**src/rtl/x9_pkg.sv**
```systemverilog
// Shared types and default sizing for the X9 run controller.
package x9_pkg;

  typedef enum logic [1:0] {
    IDLE   = 2'd0,
    HOLD   = 2'd1,
    RUN    = 2'd2,
    REPORT = 2'd3
  } run_state_t;

  localparam int X9_CYC_W   = 16;
  localparam int X9_RST_CYC = 2;
  localparam int X9_TIMEOUT = 4000;

endpackage

```
**src/rtl/x9_run_ctrl_run_cycle_ctr.sv**
```systemverilog
// Purpose: CW-bit up-counter with sync clear, enable, saturation at all-ones, terminal count at TC_VAL.
// Latency: count updates one cycle after en; tc is a decode of the current count.
// Backpressure: none, the counter simply holds when en is low or it is saturated.
module run_cycle_ctr #(
  parameter int             CW     = 16,
  parameter logic [CW-1:0]  TC_VAL = '1
) (
  input  logic          clk,
  input  logic          reset,
  input  logic          clr,
  input  logic          en,
  output logic [CW-1:0] cnt,
  output logic          tc
);

  always_ff @(posedge clk) begin
    if (reset || clr) begin
      cnt <= '0;
    end else if (en && (cnt != '1)) begin
      cnt <= cnt + CW'(1);
    end
  end

  assign tc = (cnt == TC_VAL);

endmodule

```
**src/rtl/x9_run_ctrl.sv**
```systemverilog
// Purpose: owns the X9 core reset; holds it RST_CYC cycles, runs until done/limit, reports. Macro X9_RUN_CTRL_TIMEOUT_EN enables the limit.
// Latency: req to ack is RST_CYC + k + 1 cycles for done in RUN cycle k; all outputs registered.
// Backpressure: req is a level sampled only in IDLE; core_done is sampled only in RUN.
module x9_run_ctrl
  import x9_pkg::*;
#(
  parameter int CW      = X9_CYC_W,
  parameter int RST_CYC = X9_RST_CYC,
  parameter int TIMEOUT = X9_TIMEOUT
) (
  input  logic          clk,
  input  logic          reset,
  input  logic          req,
  input  logic          core_done,
  output logic          core_reset,
  output logic          busy,
  output logic          ack,
  output logic [CW-1:0] cycles,
  output logic          timeout
);

  localparam int HW = (RST_CYC > 1) ? $clog2(RST_CYC) : 1;

  run_state_t    state_q, state_d;
  logic [HW-1:0] hold_q;
  logic          ctr_clr, ctr_en;
  logic          run_tc;
  logic          limit_hit;

  run_cycle_ctr #(
    .CW     (CW),
    .TC_VAL (CW'(TIMEOUT - 1))
  ) u_run_ctr (
    .clk   (clk),
    .reset (reset),
    .clr   (ctr_clr),
    .en    (ctr_en),
    .cnt   (cycles),
    .tc    (run_tc)
  );

`ifdef X9_RUN_CTRL_TIMEOUT_EN
  // tc is true during RUN cycle TIMEOUT, so the count lands on TIMEOUT at the edge
  assign limit_hit = run_tc;

  always_ff @(posedge clk) begin
    if (reset || ctr_clr) begin
      timeout <= 1'b0;
    end else if ((state_q == RUN) && run_tc && !core_done) begin
      timeout <= 1'b1;
    end
  end
`else
  logic tc_unused;
  assign tc_unused = run_tc;
  assign limit_hit = 1'b0;
  assign timeout   = 1'b0;
`endif

  always_ff @(posedge clk) begin
    if (reset) begin
      state_q    <= IDLE;
      hold_q     <= '0;
      core_reset <= 1'b1;
      busy       <= 1'b0;
      ack        <= 1'b0;
    end else begin
      state_q    <= state_d;
      if (state_q == IDLE) begin
        hold_q <= HW'(RST_CYC - 1);
      end else if ((state_q == HOLD) && (hold_q != '0)) begin
        hold_q <= hold_q - HW'(1);
      end
      core_reset <= (state_d != RUN);
      busy       <= (state_d == HOLD) || (state_d == RUN);
      ack        <= (state_d == REPORT);
    end
  end

  always_comb begin
    state_d = state_q;
    ctr_clr = 1'b0;
    ctr_en  = 1'b0;
    case (state_q)
      IDLE: begin
        if (req) begin
          state_d = HOLD;
          ctr_clr = 1'b1;
        end
      end
      HOLD: begin
        if (hold_q == '0) state_d = RUN;
      end
      RUN: begin
        ctr_en = 1'b1;
        if (core_done || limit_hit) state_d = REPORT;
      end
      REPORT:  state_d = IDLE;
      default: state_d = IDLE;
    endcase
  end

endmodule

```
**config.mk**
```make
export PLATFORM = ihp-sg13g2
export DESIGN_NAME = x9_run_ctrl
export DESIGN_NICKNAME = d
export VERILOG_FILES = /design/src/rtl/x9_pkg.sv /design/src/rtl/x9_run_ctrl_run_cycle_ctr.sv /design/src/rtl/x9_run_ctrl.sv
export SDC_FILE = /design/constraint.sdc
export NUM_CORES = 1
export LEC_CHECK = 0
export BUFFER_PORTS_ARGS = -buffer_cell sg13g2_buf_1
export CORE_UTILIZATION = 45
export DETAILED_ROUTE_END_ITERATION = 10
export GPL_TIMING_DRIVEN = 1
export HOLD_SLACK_MARGIN = 0.02
export PLACE_DENSITY = 0.65
export SETUP_SLACK_MARGIN = 0.1
export SYNTH_ARGS = -nofsm -noshare
export SYNTH_HDL_FRONTEND = slang
export SYNTH_SLANG_ARGS = --single-unit
```
**constraint.sdc**
```tcl
create_clock -name clk -period 2.58 [get_ports clk]
set_input_delay 0.387 -clock clk [delete_from_list [all_inputs] [get_ports clk]]
set_output_delay 0.387 -clock clk [all_outputs]
set_load 0.01 [all_outputs]
```
**ihp-sg13g2_excerpts/config.mk**
```make
# Excerpt of ihp-sg13g2/config.mk
# The design's config.mk overrides what is set with ?=.
export DONT_USE_CELLS += \
sg13g2_lgcp_1 \
sg13g2_sighold \
sg13g2_slgcp_1 \
sg13g2_dfrbp_2
export IO_PLACER_V ?= Metal2
export IO_PLACER_H ?= Metal3
export MIN_ROUTING_LAYER    ?= Metal2
export MAX_ROUTING_LAYER    ?= Metal5
```
**ihp-sg13g2_excerpts/tech.lef**
```lef
# Excerpt of ihp-sg13g2/lef/sg13g2_tech.lef
LAYER Metal2
  TYPE ROUTING ;
  DIRECTION VERTICAL ;
  PITCH 0.48 ;
  WIDTH 0.20 ;
END Metal2
LAYER Metal3
  TYPE ROUTING ;
  DIRECTION HORIZONTAL ;
  PITCH 0.42 ;
  WIDTH 0.20 ;
END Metal3
LAYER Metal4
  TYPE ROUTING ;
  DIRECTION VERTICAL ;
  PITCH 0.48 ;
  WIDTH 0.20 ;
END Metal4
LAYER Metal5
  TYPE ROUTING ;
  DIRECTION HORIZONTAL ;
  PITCH 0.42 ;
  WIDTH 0.20 ;
END Metal5
# Excerpt of ihp-sg13g2/lef/sg13g2_stdcell.lef
SITE CoreSite
  CLASS CORE ;
  SIZE 0.48 BY 3.78 ;
END CoreSite
```
**ihp-sg13g2_excerpts/setRC.tcl**
```tcl
# Excerpt of ihp-sg13g2/setRC.tcl
# Resistance in kohm and capacitance in pF, per um of wire. Final timing uses extracted values instead.
set_layer_rc -layer Metal2 -resistance 2.53519E-03 -capacitance 1.69121E-04
set_layer_rc -layer Metal3 -resistance 1.54329E-03 -capacitance 1.82832E-04
set_layer_rc -layer Metal4 -resistance 6.31424E-04 -capacitance 1.66454E-04
set_layer_rc -layer Metal5 -resistance 6.84051E-04 -capacitance 8.57431E-05
set_wire_rc -signal -resistance 2.07259E-03 -capacitance 1.73072E-04
set_wire_rc -clock -resistance 2.48603E-03 -capacitance 1.44812E-04
```
**ihp-sg13g2_excerpts/cells.lib**
```liberty
/* Parts of the Liberty data used for synthesis and timing (excerpt, values as in the source).
   Cells: for some kinds of gate, the type with the most instances after synthesis of run 1. It also
   covers part of the worst setup path after layout of run 1. Some of that path's arcs have their
   delay table, in full. Other cells, attributes and tables are omitted. */
/* ihp-sg13g2/lib/sg13g2_stdcell_typ_1p20V_25C.lib */
library (sg13g2_stdcell_typ_1p20V_25C) {
  delay_model : table_lookup;
  capacitive_load_unit (1,pf);
  leakage_power_unit : "1pW";
  time_unit : "1ns";
  voltage_unit : "1V";
  nom_temperature : 25;
  nom_voltage : 1.2;
  operating_conditions (sg13g2_stdcell_typ_1p20V_25C) {
    process : 1;
    temperature : 25;
    voltage : 1.2;
  }
  lu_table_template (TIMING_DELAY_7x7ds1) {
    variable_1 : input_net_transition;
    variable_2 : total_output_net_capacitance;
  }
  cell (sg13g2_a21oi_1) {
    area : 9.072;
    cell_leakage_power : 114.477;
    pin (Y) {
      direction : "output";
      function : "!((A1*A2)+B1)";
      max_capacitance : 0.3;
    }
    pin (A1) {
      direction : "input";
      capacitance : 0.00301392;
    }
    pin (A2) {
      direction : "input";
      capacitance : 0.00304949;
    }
    pin (B1) {
      direction : "input";
      capacitance : 0.00287829;
    }
  }
  cell (sg13g2_and2_1) {
    area : 9.072;
    cell_leakage_power : 137.61;
    pin (X) {
      direction : "output";
      function : "(A*B)";
      max_capacitance : 0.3;
    }
    pin (A) {
      direction : "input";
      capacitance : 0.00254256;
    }
    pin (B) {
      direction : "input";
      capacitance : 0.00253612;
    }
  }
  cell (sg13g2_dfrbpq_1) {
    area : 48.9888;
    cell_leakage_power : 510.516;
    pin (Q) {
      direction : "output";
      function : "IQ";
      max_capacitance : 0.3;
      timing () {
        related_pin : "CLK";
        timing_sense : non_unate;
        timing_type : rising_edge;
        cell_rise (TIMING_DELAY_7x7ds1) {
          index_1 ("0.0186, 0.0966, 0.174, 0.3294, 0.6408, 1.263, 2.5074");
          index_2 ("0.001, 0.0234, 0.039, 0.0648, 0.108, 0.18, 0.3");
          values ( \
            "0.156312, 0.221556, 0.264872, 0.336742, 0.456284, 0.655461, 0.98727", \
            "0.193883, 0.259702, 0.303134, 0.374646, 0.494267, 0.693571, 1.02603", \
            "0.219552, 0.28525, 0.328671, 0.400172, 0.519756, 0.718981, 1.05283", \
            "0.258003, 0.323679, 0.367198, 0.438686, 0.558207, 0.75734, 1.0894", \
            "0.313349, 0.378983, 0.422406, 0.494019, 0.613563, 0.812697, 1.14462", \
            "0.389671, 0.455303, 0.498808, 0.570266, 0.689911, 0.889149, 1.22102", \
            "0.492522, 0.55849, 0.601935, 0.673454, 0.793027, 0.992345, 1.32417" \
          );
        }
      }
    }
    pin (CLK) {
      direction : "input";
      capacitance : 0.00276968;
    }
    pin (D) {
      direction : "input";
      capacitance : 0.00141962;
    }
    pin (RESET_B) {
      direction : "input";
      capacitance : 0.00508666;
    }
    ff (IQ,IQN) {
      clear : "RESET_B'";
      clocked_on : "CLK";
      next_state : "D";
    }
  }
  cell (sg13g2_nand4_1) {
    area : 10.8864;
    pin (Y) {
      direction : "output";
      function : "!(A*B*C*D)";
      max_capacitance : 0.3;
      timing () {
        related_pin : "C";
        timing_sense : negative_unate;
        timing_type : combinational;
        cell_fall (TIMING_DELAY_7x7ds1) {
          index_1 ("0.0186, 0.0966, 0.174, 0.3294, 0.6408, 1.263, 2.5074");
          index_2 ("0.001, 0.0234, 0.039, 0.0648, 0.108, 0.18, 0.3");
          values ( \
            "0.0791897, 0.257114, 0.379621, 0.581898, 0.920276, 1.48483, 2.42468", \
            "0.10484, 0.287102, 0.410026, 0.612881, 0.951772, 1.51633, 2.45636", \
            "0.122763, 0.31317, 0.436788, 0.639716, 0.978718, 1.5433, 2.48382", \
            "0.149237, 0.359991, 0.487556, 0.692292, 1.03187, 1.59691, 2.53813", \
            "0.184844, 0.43981, 0.57861, 0.793643, 1.13878, 1.70466, 2.64554", \
            "0.231357, 0.56474, 0.728882, 0.968928, 1.3381, 1.91894, 2.86522", \
            "0.305536, 0.750595, 0.96008, 1.24848, 1.67121, 2.30329, 3.28792" \
          );
        }
      }
    }
    pin (A) {
      direction : "input";
      capacitance : 0.00287103;
    }
    pin (B) {
      direction : "input";
      capacitance : 0.00301034;
    }
    pin (C) {
      direction : "input";
      capacitance : 0.00302907;
    }
    pin (D) {
      direction : "input";
      capacitance : 0.00299934;
    }
  }
  cell (sg13g2_nor2_1) {
    area : 7.2576;
    cell_leakage_power : 82.9235;
    pin (Y) {
      direction : "output";
      function : "!(A+B)";
      max_capacitance : 0.3;
    }
    pin (A) {
      direction : "input";
      capacitance : 0.00304068;
    }
    pin (B) {
      direction : "input";
      capacitance : 0.00291906;
    }
  }
  cell (sg13g2_o21ai_1) {
    area : 9.072;
    cell_leakage_power : 126.64;
    pin (Y) {
      direction : "output";
      function : "!((A1+A2)*B1)";
      max_capacitance : 0.3;
    }
    pin (A1) {
      direction : "input";
      capacitance : 0.00337155;
    }
    pin (A2) {
      direction : "input";
      capacitance : 0.0033406;
    }
    pin (B1) {
      direction : "input";
      capacitance : 0.00320963;
    }
  }
}
```
== Cells and area after synthesis of run 1, for the excerpt's cell types ==
{| class="wikitable"
|+ Cells by type
! cell type !! number !! total area (µm²)
|-
| dfrbpq_1 || 22 || 1,077.8
|-
| o21ai_1 || 13 || 117.9
|-
| a21oi_1 || 12 || 108.9
|-
| nor2_1 || 11 || 79.8
|-
| and2_1 || 7 || 63.5
|-
| nand4_1 || 4 || 43.5
|-
| other types (24) || 58 || 589.7
|-
| total || 127 || 2,081.1
|}

== Slew, load and delay along the final worst setup path of run 1 ==
Loads are pin plus wire capacitance. Wire resistance can move a delay away from a plain table lookup.

* Path kind: reg-to-reg
* Launch clock arrival: 0.2066 ns

{| class="wikitable"
|+ Arcs
! cell type !! timing arc !! transitions !! wire delay to the input (ns) !! input slew (ns) !! output load (pF) !! cell delay (ns)
|-
| dfrbpq_1 || CLK to Q || rise to rise || 0.0000 || 0.0710 || 0.0228 || 0.2454
|-
| nand4_1 || C to Y || rise to fall || 0.0002 || 0.0992 || 0.0258 || 0.3069
|-
| nor4_2 || D to Y || fall to rise || 0.0004 || 0.3054 || 0.0231 || 0.2775
|-
| nand3_1 || C to Y || rise to fall || 0.0003 || 0.2699 || 0.0039 || 0.1355
|-
| a221oi_1 || A2 to Y || fall to rise || 0.0000 || 0.0775 || 0.0030 || 0.1595
|}

* Data arrival time: 1.3324 ns
* Data required time: 2.6476 ns
* Setup slack: 1.3152 ns

==> qor.tcl, run 1 <==
set qor(run_status) {complete, no violations}
set qor(synthDistinctLibCells) 30
set qor(final_common_cell) {sg13g2_buf_1}
set qor(routed_wire_length_per_instance_um) 19.32
set qor(leakage_nw) 124.7
set qor(worst_ir_drop_vdd_uv) 1479
set qor(number_of_max_fanout_violations_in_the_final_report) 0
set qor(drive_gt1_share_pct) 5.172
set qor(pwr-share-clk_pct) 19.2
set qor(yosys.area_share.simple_pct) 29.38
set qor(netlist_instances) 127
set qor(timing.critical_path.max_delay_family) {simple AND/OR/NAND/NOR gates}
set qor(internal_power_mw) 0.5167
set qor(crit_required_ps) 2650
set qor(number_of_drc_markers_in_iteration_0) 59
set qor(timing.critical_path.from_type) {flop}
set qor(final-instance-count-excl-fill) 174
set qor(totalWireLength_um) 3361
set qor(diodes) 0
set qor(hold_path_class) {flop to flop}
set qor(final_min_period_over_clock_period_pct) 49.02
set qor(achievable-frequency_ghz) 0.7906
set qor(multi_input_area_um2) 912.6
set qor(fin_skew_ps) 12.74
set qor(finalNetCount) 178
set qor(commonest_cells_after_routing_fill_and_taps_aside) {23 x sg13g2_buf_1, 22 x sg13g2_dfrbpq_1, 22 x sg13g2_tiehi}
set qor(globalRoute.totalOverflow) 0
set qor(combinational_family_with_the_most_area_after_synthesis) {simple AND/OR/NAND/NOR gates}
set qor(tapCellCount) 0
set qor(ff_latch_area_mm2) 0.001078
set qor(chipWidth_um) 103.0
set qor(n_fill_cell) 257
set qor(fin_tns_setup_ps) 0
set qor(rows) 17
set qor(critPathSlowestCell) {sg13g2_nand4_1}
set qor(reg2reg_from) {u_run_ctr.cnt[2]$_SDFFE_PP0P_}
set qor(worst_r2r_endpoint) {u_run_ctr.cnt[14]$_SDFFE_PP0P_}
set qor(switching_fraction_pct) 16.22
set qor(worst_slew_margin_rel_pct) 86.90
set qor(clkLatencyLatePin_ps) 210
set qor(core_footprint_mm2) 0.004349
set qor(routed-via-count) 973
set qor(syn-cell-area_mm2) 0.002081
set qor(drc_violation_count_after_routing) 0
set qor(grt_pass1_wl_um) 5860
set qor(worstRegToRegCells) 4
set qor(grt_pass1_vias) 1023
set qor(synth_sequential_area_ratio_pct) 51.79
set qor(drt_pass1_iterations) 4
set qor(holdPathEnd) {u_run_ctr.cnt[7]$_SDFFE_PP0P_}
set qor(cts.clk_slew.worst_paths_ps) 70
set qor(fin_util_pct) 55.61
set qor(timing.critical_path.cells) {nand4_1 -> nor4_2 -> nand3_1 -> a221oi_1}
set qor(groute.usage.overall_pct) 5.012
set qor(synth-compound-area-share_pct) 12.90
set qor(proportion_of_power_drawn_by_flip_flops_and_latches_pct) 76.3
set qor(r2r_slack_ps) 1320
set qor(route.antenna.remaining_nets) 0
set qor(cts.repair.resized) 0
set qor(hpwl_um) 2657
set qor(finalHoldViolCount) 0
set qor(pin_count) 24
set qor(cts-htree-levels) 2
set qor(comb_power_share_pct) 4.6
set qor(hold_path_startpoint) {u_run_ctr.cnt[7]$_SDFFE_PP0P_}
set qor(chipHeight_um) 103.0
set qor(place_area_mm2) 0.002362
set qor(flow.area_growth_from_synthesis_pct) 16.22
set qor(cts_buffers) 5
set qor(layout_min_cycle_time_ps) 1265
set qor(root_buffer) {sg13g2_buf_2}
set qor(holdPathStages) 2
set qor(cts_hold_buf) 0
set qor(setup_violations) 0
set qor(synth-warning-count) 1
set qor(buffers_on_ports) 22
set qor(timing.critical_path.arrival_ps) 1330
set qor(ys_ff_latch) 22
set qor(floorplan.die_area_mm2) 0.01061
set qor(synth_area_leaders) {sg13g2_dfrbpq_1 52%, sg13g2_o21ai_1 5.7%, sg13g2_a21oi_1 5.2%, sg13g2_nor3_1 3.9%, sg13g2_nor2_1 3.8%}
set qor(synth_top_area_share_pct) 51.79
set qor(antenna_found_initial) 0
set qor(clockBufferDepth) 2
set qor(crit_type) {flop to flop}
set qor(floorplan.initialDensity_pct) 47.85
set qor(cap_violations) 0
set qor(synth.mux.area_fraction_pct) 0.8718
set qor(path_buf_inv) 0
set qor(tightest_slew_ps) 328.5
set qor(cts.sinks) 22
set qor(placed_cells_incl_taps) 167
set qor(power.density_cell_area_mw_per_mm2) 255.1
set qor(synth_xor_area_share_pct) 0.6975
set qor(synth.largest_area_cell) {sg13g2_dfrbpq_1}
set qor(p_switching_mw) 0.1001
set qor(tritoncts) {done}
set qor(worstPathMaxFanout) 6
set qor(grt_max_degree) 9
set qor(post_synth.cell_area_avg_um2) 16.39
set qor(critical-path-max-stage-delay_ps) 310
set qor(post-cts-setup-buffers) 0
set qor(routed_via_density) 5.592
set qor(area_of_all_placed_cells_without_fillers_mm2) 0.002419
set qor(rsz0062_at_grt) {no}
set qor(critical_path.endpoint_type) {flop}
set qor(final_max_slew_viol_count) 0
set qor(gp_congestion) 0.4685
==> cells by family (layout without fill, tap and decap cells) <==
kind of cell           after synthesis  count (layout)
AO/OA/AOI/OAI                       28              28
flip-flops                          22              22
other                                2              23
multiplexers                         1               1
buffers and inverters               11              37
AND/OR/NAND/NOR                     62              62
XOR/XNOR                             1               1
==> sequential cells by signal, indices dropped and copies added, names as in the netlist <==
register and flops:
busy 1, core_reset 1, ack 1, hold_q 1, u_run_ctr.cnt 16, state_q 2
==> how the worst max path moves through the flow <==
| stage | from | end | slack (ps) | cells after the start |
|---|---|---|---|---|
| 4_1_cts | u_run_ctr.cnt[2]$_SDFFE_PP0P_ | u_run_ctr.cnt[14]$_SDFFE_PP0P_ | 1290 | 4 |
| 6_report | u_run_ctr.cnt[2]$_SDFFE_PP0P_ | u_run_ctr.cnt[14]$_SDFFE_PP0P_ | 1320 | 4 |
| 2_1_floorplan | u_run_ctr.cnt[2]$_SDFFE_PP0P_ | u_run_ctr.cnt[9]$_SDFFE_PP0P_ | 1420 | 5 |
| 3_3_place_gp | u_run_ctr.cnt[2]$_SDFFE_PP0P_ | u_run_ctr.cnt[9]$_SDFFE_PP0P_ | 1380 | 4 |
| 3_5_place_dp | u_run_ctr.cnt[1]$_SDFFE_PP0P_ | u_run_ctr.cnt[14]$_SDFFE_PP0P_ | 1320 | 4 |
| 5_1_grt | u_run_ctr.cnt[2]$_SDFFE_PP0P_ | u_run_ctr.cnt[14]$_SDFFE_PP0P_ | 1150 | 4 |
==> cell usage after synthesis <==
cell type and instances:
sg13g2_inv_1 7, sg13g2_buf_2 1, sg13g2_tielo 1, sg13g2_nor3_1 9, sg13g2_and2_1 7, sg13g2_or2_1 1
sg13g2_nand3_1 7, sg13g2_a221oi_1 2, sg13g2_a21oi_1 12, sg13g2_or3_2 1, sg13g2_and3_1 1, sg13g2_tiehi 1
sg13g2_o21ai_1 13, sg13g2_dfrbpq_1 22, sg13g2_nor2_1 11, sg13g2_buf_1 2, sg13g2_nor2b_1 5, sg13g2_or3_1 2
sg13g2_nand2b_1 2, sg13g2_a21o_1 1, sg13g2_nand4_1 4, sg13g2_nand3b_1 1, sg13g2_buf_4 1, sg13g2_or4_1 1
sg13g2_xor2_1 1, sg13g2_nand2_1 5, sg13g2_mux2_1 1, sg13g2_nor4_2 3, sg13g2_and4_1 1, sg13g2_nor4_1 1
==> worst min-delay path, stage by stage (launching register included) <==
cell	delay, ps
sg13g2_dfrbpq_1	220
sg13g2_a21oi_1	50
sg13g2_nor3_1	40
==> metrics by stage <==
| stage | power [mW] | hold WS [ps] | worst slack, ps |
|---|---|---|---|
| after global routing | 0.6401 | 353.2 | 1145 |
| after floorplan | 0.4991 | 310.2 | 1417 |
| after global placement | 0.5071 | 303.0 | 1379 |
| final | 0.6169 | 328.5 | 1315 |
| after CTS | 0.6214 | 330.3 | 1286 |
| after detailed placement | 0.5080 | 309.5 | 1317 |
==> power groups by stage <==
| stage | sequential (mW) | combinational (mW) | clock, mW |
|---|---|---|---|
| finish | 0.470 | 0.0284 | 0.118 |
| detailed placement | 0.480 | 0.0283 | 0 |
| global placement | 0.479 | 0.0276 | 0 |
| global route | 0.470 | 0.0330 | 0.137 |
| CTS | 0.470 | 0.0283 | 0.123 |
| floorplan | 0.480 | 0.0194 | 0 |
==> layer usage <==
layer   GRT usage [%]  wire [µm]  part of all wire (%)  up-vias
Metal3          8.557       1627                    48        8
Metal4              0         48                   1.4        0
Metal5              0          0                     0        -
Metal1              -          -                     -      537
Metal2          11.90       1685                    50      428
==> cell type report <==
class | count | area share [%]
Tie cell | 23 | 6.902
Multi-Input combinational cell | 92 | 37.73
Sequential cell | 22 | 44.56
Inverter | 7 | 1.575
Clock inverter | 2 | 0.4501
Timing Repair Buffer | 23 | 6.902
Clock buffer | 5 | 1.875
Power figures use the tool's default switching activity.
==> run 2: changes to the inputs <==
Settings changed: PLACE_DENSITY 0.65 to 0.68.
Clock period 2.58 ns to 1 ns, I/O delays scaled along.
==> run 2 against run 1 <==
The flow now finishes with violations (setup timing). Die area unchanged. Wire length increased by 27%. Setup slack got worse by 1400 ps. Sequential cell count unchanged. Sequential share of layout area decreased by 6.8 points. Final cell count increased by 27%. Cell area increased by 20%. Clock power increased to 2.7 times the previous value. Critical path type unchanged.
==> qor.tcl, run 2 (synthesis gave the netlist of run 1 again) <==
set qor(run_status) {complete, but fails checks}
set qor(violations) {setup timing}
set qor(placed_cells_incl_taps) 201
set qor(holdPathStages) 3
set qor(critical-path-max-stage-delay_ps) 200
set qor(metal3WireLength_um) 1785
set qor(grt_pass1_vias) 1148
set qor(largest_register_ffs) 16
set qor(rows) 17
set qor(routed_wire_length_per_instance_um) 19.38
set qor(hold_path_class) {input pin to flop}
set qor(finalNetCount) 224
set qor(root_buffer) {sg13g2_buf_2}
set qor(worstPathMaxFanout) 4
set qor(final_common_cell) {sg13g2_buf_1}
set qor(pin_count) 24
set qor(number_of_drc_markers_in_iteration_0) 77
set qor(place_area_mm2) 0.002653
set qor(finalHoldViolCount) 0
set qor(grt_pass1_wl_um) 6883
set qor(commonest_cells_after_routing_fill_and_taps_aside) {56 x sg13g2_buf_1, 22 x sg13g2_tiehi, 17 x sg13g2_buf_2}
set qor(hold_slack_ps) 142.0
set qor(timing.critical_path.cells) {nand4_1 -> buf_2 -> nor4_2 -> buf_1 -> nand4_1 -> a21oi_1}
set qor(timing.critical_path.arrival_ps) 1150
set qor(cp_common_cell) {sg13g2_nand4_1}
set qor(holdPathEnd) {ack$_SDFF_PP0_}
set qor(gp_congestion) 0.4798
set qor(hold_path_startpoint) {core_done}
set qor(critPathSlowestCell) {sg13g2_dfrbpq_1}
set qor(final-instance-count-excl-fill) 221
set qor(tightest_slew_ps) 220.7
set qor(floorplan.initialDensity_pct) 47.85
set qor(flow.area_growth_from_synthesis_pct) 39.23
set qor(buffers_on_ports) 22
set qor(timing.critical_path.from_type) {flop}
set qor(worst_ir_drop_vdd_uv) 5805
set qor(detail_route.wirelength.metal2_um) 2397
set qor(final_max_slew_viol_count) 0
set qor(reg2reg_from) {u_run_ctr.cnt[7]$_SDFFE_PP0P_}
set qor(rsz0062_at_grt) {yes}
set qor(crit_required_ps) 1090
set qor(hpwl_um) 3248
set qor(drc_violation_count_after_routing) 0
set qor(clockBufferDepth) 2
set qor(area_of_all_placed_cells_without_fillers_mm2) 0.002898
set qor(worst_r2r_endpoint) {u_run_ctr.cnt[15]$_SDFFE_PP0P_}
set qor(setup_violations) 13
set qor(antenna_found_initial) 0
set qor(diodes) 0
set qor(detailedPlace.worstSlack_ps) -99.35
set qor(route.antenna.remaining_nets) 0
set qor(cts_buffers) 5
set qor(floorplan.die_area_mm2) 0.01061
set qor(globalRoute.totalOverflow) 0
set qor(cts.sinks) 22
set qor(ff_latch_area_mm2) 0.001094
set qor(core_footprint_mm2) 0.004349
set qor(top_regs) {u_run_ctr.cnt x16, state_q x2}
set qor(groute.usage.overall_pct) 5.953
set qor(chipWidth_um) 103.0
set qor(grt_max_degree) 8
set qor(crit_type) {flop to flop}
set qor(clkLatencyLatePin_ps) 210
set qor(metal4WireLength_um) 101
set qor(chipHeight_um) 103.0
set qor(n_fill_cell) 233
set qor(cap_violations) 0
set qor(achievable-frequency_ghz) 0.9371
set qor(tritoncts) {done}
set qor(totalWireLength_um) 4284
set qor(fin_skew_ps) 16.69
set qor(power.density_cell_area_mw_per_mm2) 562.2
set qor(layout_min_cycle_time_ps) 1067
set qor(critical_path.endpoint_type) {flop}
set qor(routed-via-count) 1156
set qor(tapCellCount) 0
set qor(worst_slew_margin_rel_pct) 91.20
set qor(multi_input_area_um2) 997.9
set qor(setup_ws_ps) -67.13
set qor(cts-htree-levels) 2
set qor(number_of_max_fanout_violations_in_the_final_report) 0
set qor(final_min_period_over_clock_period_pct) 106.7
set qor(cts.clk_slew.worst_paths_ps) 80
set qor(fin_tns_setup_ps) -519.1
set qor(drive_gt1_share_pct) 20.81
set qor(worstRegToRegCells) 6
set qor(drt_pass1_iterations) 4
set qor(maxUsedRoutingLayer) {Metal4}
set qor(routed_via_density) 5.231
set qor(leakage_nw) 101.5
set qor(r2r_slack_ps) -70
set qor(register_bank_with_the_most_flops) {u_run_ctr.cnt}
## run 2: worst max-delay path by stage
stage / start / endpoint / slack [ps] / depth (start not counted)
floorplan: u_run_ctr.cnt[0]$_SDFFE_PP0P_ / u_run_ctr.cnt[9]$_SDFFE_PP0P_ / -130 / 5
global placement: u_run_ctr.cnt[6]$_SDFFE_PP0P_ / u_run_ctr.cnt[6]$_SDFFE_PP0P_ / -40 / 5
detailed placement: u_run_ctr.cnt[6]$_SDFFE_PP0P_ / u_run_ctr.cnt[6]$_SDFFE_PP0P_ / -100 / 5
CTS: u_run_ctr.cnt[7]$_SDFFE_PP0P_ / u_run_ctr.cnt[14]$_SDFFE_PP0P_ / -50 / 5
global route: u_run_ctr.cnt[3]$_SDFFE_PP0P_ / u_run_ctr.cnt[14]$_SDFFE_PP0P_ / -180 / 5
finish: u_run_ctr.cnt[7]$_SDFFE_PP0P_ / u_run_ctr.cnt[15]$_SDFFE_PP0P_ / -70 / 6
## run 2: critical path, delay by kind of cell (launching register included)
kind                   cells  cell delay (ps)
and+or+nand+nor            3              400
DFF                        1              200
buffers and inverters      2              260
AOI/OAI and AO/OA          1               80
## run 2: final cells by class
type / instances / area share, %
Timing Repair Buffer: 69 / 18.53
Tie cell: 23 / 5.761
Inverter: 7 / 1.315
Clock buffer: 6 / 1.816
Sequential cell: 22 / 37.76
Multi-Input combinational cell: 92 / 34.44
Clock inverter: 2 / 0.3757
## run 2: metrics by stage
stage | total power, mW | util, %
6_report | 1.629 | 66.62
5_1_grt | 1.686 | 66.62
4_1_cts | 1.632 | 65.33
3_5_place_dp | 1.322 | 60.99
3_3_place_gp | 1.319 | 60.99
2_1_floorplan | 1.289 | -
## run 2: metal layers
metal   track usage, %  up-vias
Metal4         0.09187        0
Metal2           15.89      500
Metal3           8.795       25
Metal5               0        -
Metal1               -      631
## run 2: power breakdown
part / total [mW] / internal [mW] / switching [mW]
registers: 1.21 / 1.20 / 0.00599
logic: 0.100 / 0.0367 / 0.0635
clock network: 0.320 / 0.117 / 0.202
## run 2: timing repair
action	4_1_cts	5_1_grt
setup buffers	10	2
resized for setup	10	12
endpoints found under the hold margin	0	0
hold buffers	0	0
pin swaps	19	8
endpoints found under the setup margin	18	20
==> run 3: changes to the inputs <==
==> constraint.sdc (replaced) <==
create_clock -name clk -period 1 [get_ports clk]
set_input_delay 0.3 -clock clk [delete_from_list [all_inputs] [get_ports clk]]
set_output_delay 0.3 -clock clk [all_outputs]
set_load 0.01 [all_outputs]
==> run 3 against run 2 <==
The flow still finishes with violations (setup timing). Setup slack got worse by 4.8 ps. Final cell count grew 5.0%. Clock power is 2% lower. Global-route usage grew 0.13 points. Largest cell class unchanged.
==> qor.tcl, run 3 (synthesis gave the netlist of run 1 again) <==
set qor(number_of_drc_markers_in_iteration_0) 54
set qor(root_buffer) {sg13g2_buf_2}
set qor(cts_hold_buf) 0
set qor(route.antenna.remaining_nets) 0
set qor(hold_slack_ps) 267.3
set qor(rsz0062_at_grt) {yes}
set qor(cts_buffers) 5
set qor(cts-htree-levels) 2
set qor(fin_util_pct) 75.97
set qor(grt_max_degree) 8
set qor(comb_power_share_pct) 6.7
set qor(run_status) {complete, but fails checks}
set qor(groute.usage.overall_pct) 6.081
set qor(critical_path.endpoint_type) {flop}
set qor(gp_congestion) 0.4793
set qor(floorplan.die_area_mm2) 0.01061
set qor(floorplan.initialDensity_pct) 47.85
set qor(tapCellCount) 0
set qor(commonest_cells_after_routing_fill_and_taps_aside) {35 x sg13g2_buf_1, 28 x sg13g2_buf_2, 22 x sg13g2_tiehi}
set qor(finalNetCount) 235
set qor(critPathSlowestCell) {sg13g2_dfrbpq_2}
set qor(power.density_cell_area_mw_per_mm2) 494.5
set qor(timing.critical_path.cells) {nand4_1 -> buf_2 -> nor4_2 -> buf_1 -> nand3_1 -> a21oi_1}
set qor(diodes) 0
set qor(totalWireLength_um) 4439
set qor(path_buf_inv) 2
set qor(worst_slew_margin_rel_pct) 90.92
set qor(timing.critical_path.arrival_ps) 1150
set qor(layout_min_cycle_time_ps) 1072
set qor(cts.clk_slew.worst_paths_ps) 70
set qor(timing.critical_path.max_delay_family) {simple AND/OR/NAND/NOR gates}
set qor(buffers_on_ports) 22
set qor(worst_ir_drop_vdd_uv) 13950
set qor(number_of_max_fanout_violations_in_the_final_report) 0
set qor(top_regs) {u_run_ctr.cnt x16, state_q x2}
set qor(violations) {setup timing}
set qor(pwr-share-clk_pct) 19.1
set qor(setup_violations) 13
set qor(pin_count) 24
set qor(finalHoldViolCount) 0
set qor(hpwl_um) 3192
set qor(final_max_slew_viol_count) 0
set qor(crit_required_ps) 1070
set qor(routed_wire_length_per_instance_um) 19.13
set qor(leakage_nw) 91.11
set qor(antenna_found_initial) 0
set qor(flow.area_growth_from_synthesis_pct) 58.76
set qor(critical-path-max-stage-delay_ps) 220
set qor(fin_skew_ps) 7.190
set qor(hold_path_class) {input pin to flop}
set qor(clockBufferDepth) 2
set qor(routed-via-count) 1214
set qor(grt_pass1_vias) 1253
set qor(final_common_cell) {sg13g2_buf_1}
set qor(rows) 17
set qor(internal_power_mw) 1.367
set qor(grt_pass1_wl_um) 7171
set qor(cts.sinks) 22
set qor(clkLatencyLatePin_ps) 210
set qor(p_switching_mw) 0.2665
set qor(globalRoute.totalOverflow) 0
set qor(totalPowerFinal_mw) 1.634
set qor(setup_ws_ps) -71.97
set qor(detailedPlace.worstSlack_ps) -108.1
set qor(final_min_period_over_clock_period_pct) 107.2
set qor(core_footprint_mm2) 0.004349
set qor(drc_violation_count_after_routing) 0
set qor(switching_fraction_pct) 16.31
set qor(register_bank_with_the_most_flops) {u_run_ctr.cnt}
set qor(drt_pass1_iterations) 5
set qor(cap_violations) 0
set qor(largest_register_ffs) 16
set qor(chipHeight_um) 103.0
set qor(tightest_slew_ps) 227.6
set qor(crit_type) {flop to flop}
set qor(worstPathMaxFanout) 4
set qor(achievable-frequency_ghz) 0.9329
set qor(chipWidth_um) 103.0
set qor(tritoncts) {done}
set qor(proportion_of_power_drawn_by_flip_flops_and_latches_pct) 74.1
set qor(fin_tns_setup_ps) -562.8
set qor(drive_gt1_share_pct) 32.33
set qor(routed_via_density) 5.233
set qor(timing.critical_path.from_type) {flop}
## run 3: final cells by class
type                    count  area (µm²)
clock buffers               6       52.62
clock inverters             2       10.89
fillers                   204        1045
inverters                   7       38.10
multi-input cells          92       956.2
flip-flops and latches     22        1100
tie cells                  23       166.9
repair buffers             80       979.8
## run 3: repair_timing
item | CTS | global route
setup endpoints to repair | 33 | 35
resized for setup | 44 | 28
setup buffers | 12 | 6
gates cloned | 0 | 0
pin swaps | 13 | 8
## run 3: power groups by stage
stage | registers [mW] | clock network, mW | logic [mW]
3_3_place_gp | 1.23 | 0 | 0.0909
5_1_grt | 1.21 | 0.358 | 0.124
6_report | 1.21 | 0.313 | 0.110
3_5_place_dp | 1.23 | 0 | 0.0924
4_1_cts | 1.21 | 0.323 | 0.102
2_1_floorplan | 1.24 | 0 | 0.0501
## run 3: final timing paths
check,slack (ps),depth (start not counted),endpoint,start
max,-70,6,u_run_ctr.cnt[12]$_SDFFE_PP0P_,u_run_ctr.cnt[6]$_SDFFE_PP0P_
min reg2reg,370,2,hold_q$_SDFFE_PP0P_,hold_q$_SDFFE_PP0P_
max reg2reg,-70,6,u_run_ctr.cnt[12]$_SDFFE_PP0P_,u_run_ctr.cnt[6]$_SDFFE_PP0P_
min,270,3,ack$_SDFF_PP0_,core_done
## run 3: through the flow
stage | std cells | instance area [µm²]
2_1_floorplan | 148 | 2259
3_3_place_gp | 206 | 2689
3_5_place_dp | 206 | 2689
4_1_cts | 226 | 3030
5_1_grt | 232 | 3304
6_report | 232 | 3304
## run 3: worst min-delay path, delay by kind of cell
family / cells / cell delay, ps
buf+inv: 1 / 70
simple gates: 2 / 70
## run 3: layer usage
layer	GRT usage (%)	part of all wire, %	wire length, µm
Metal2	15.43	56	2490
Metal4	0	2.0	90
Metal3	9.643	42	1858
Metal5	0	0	0
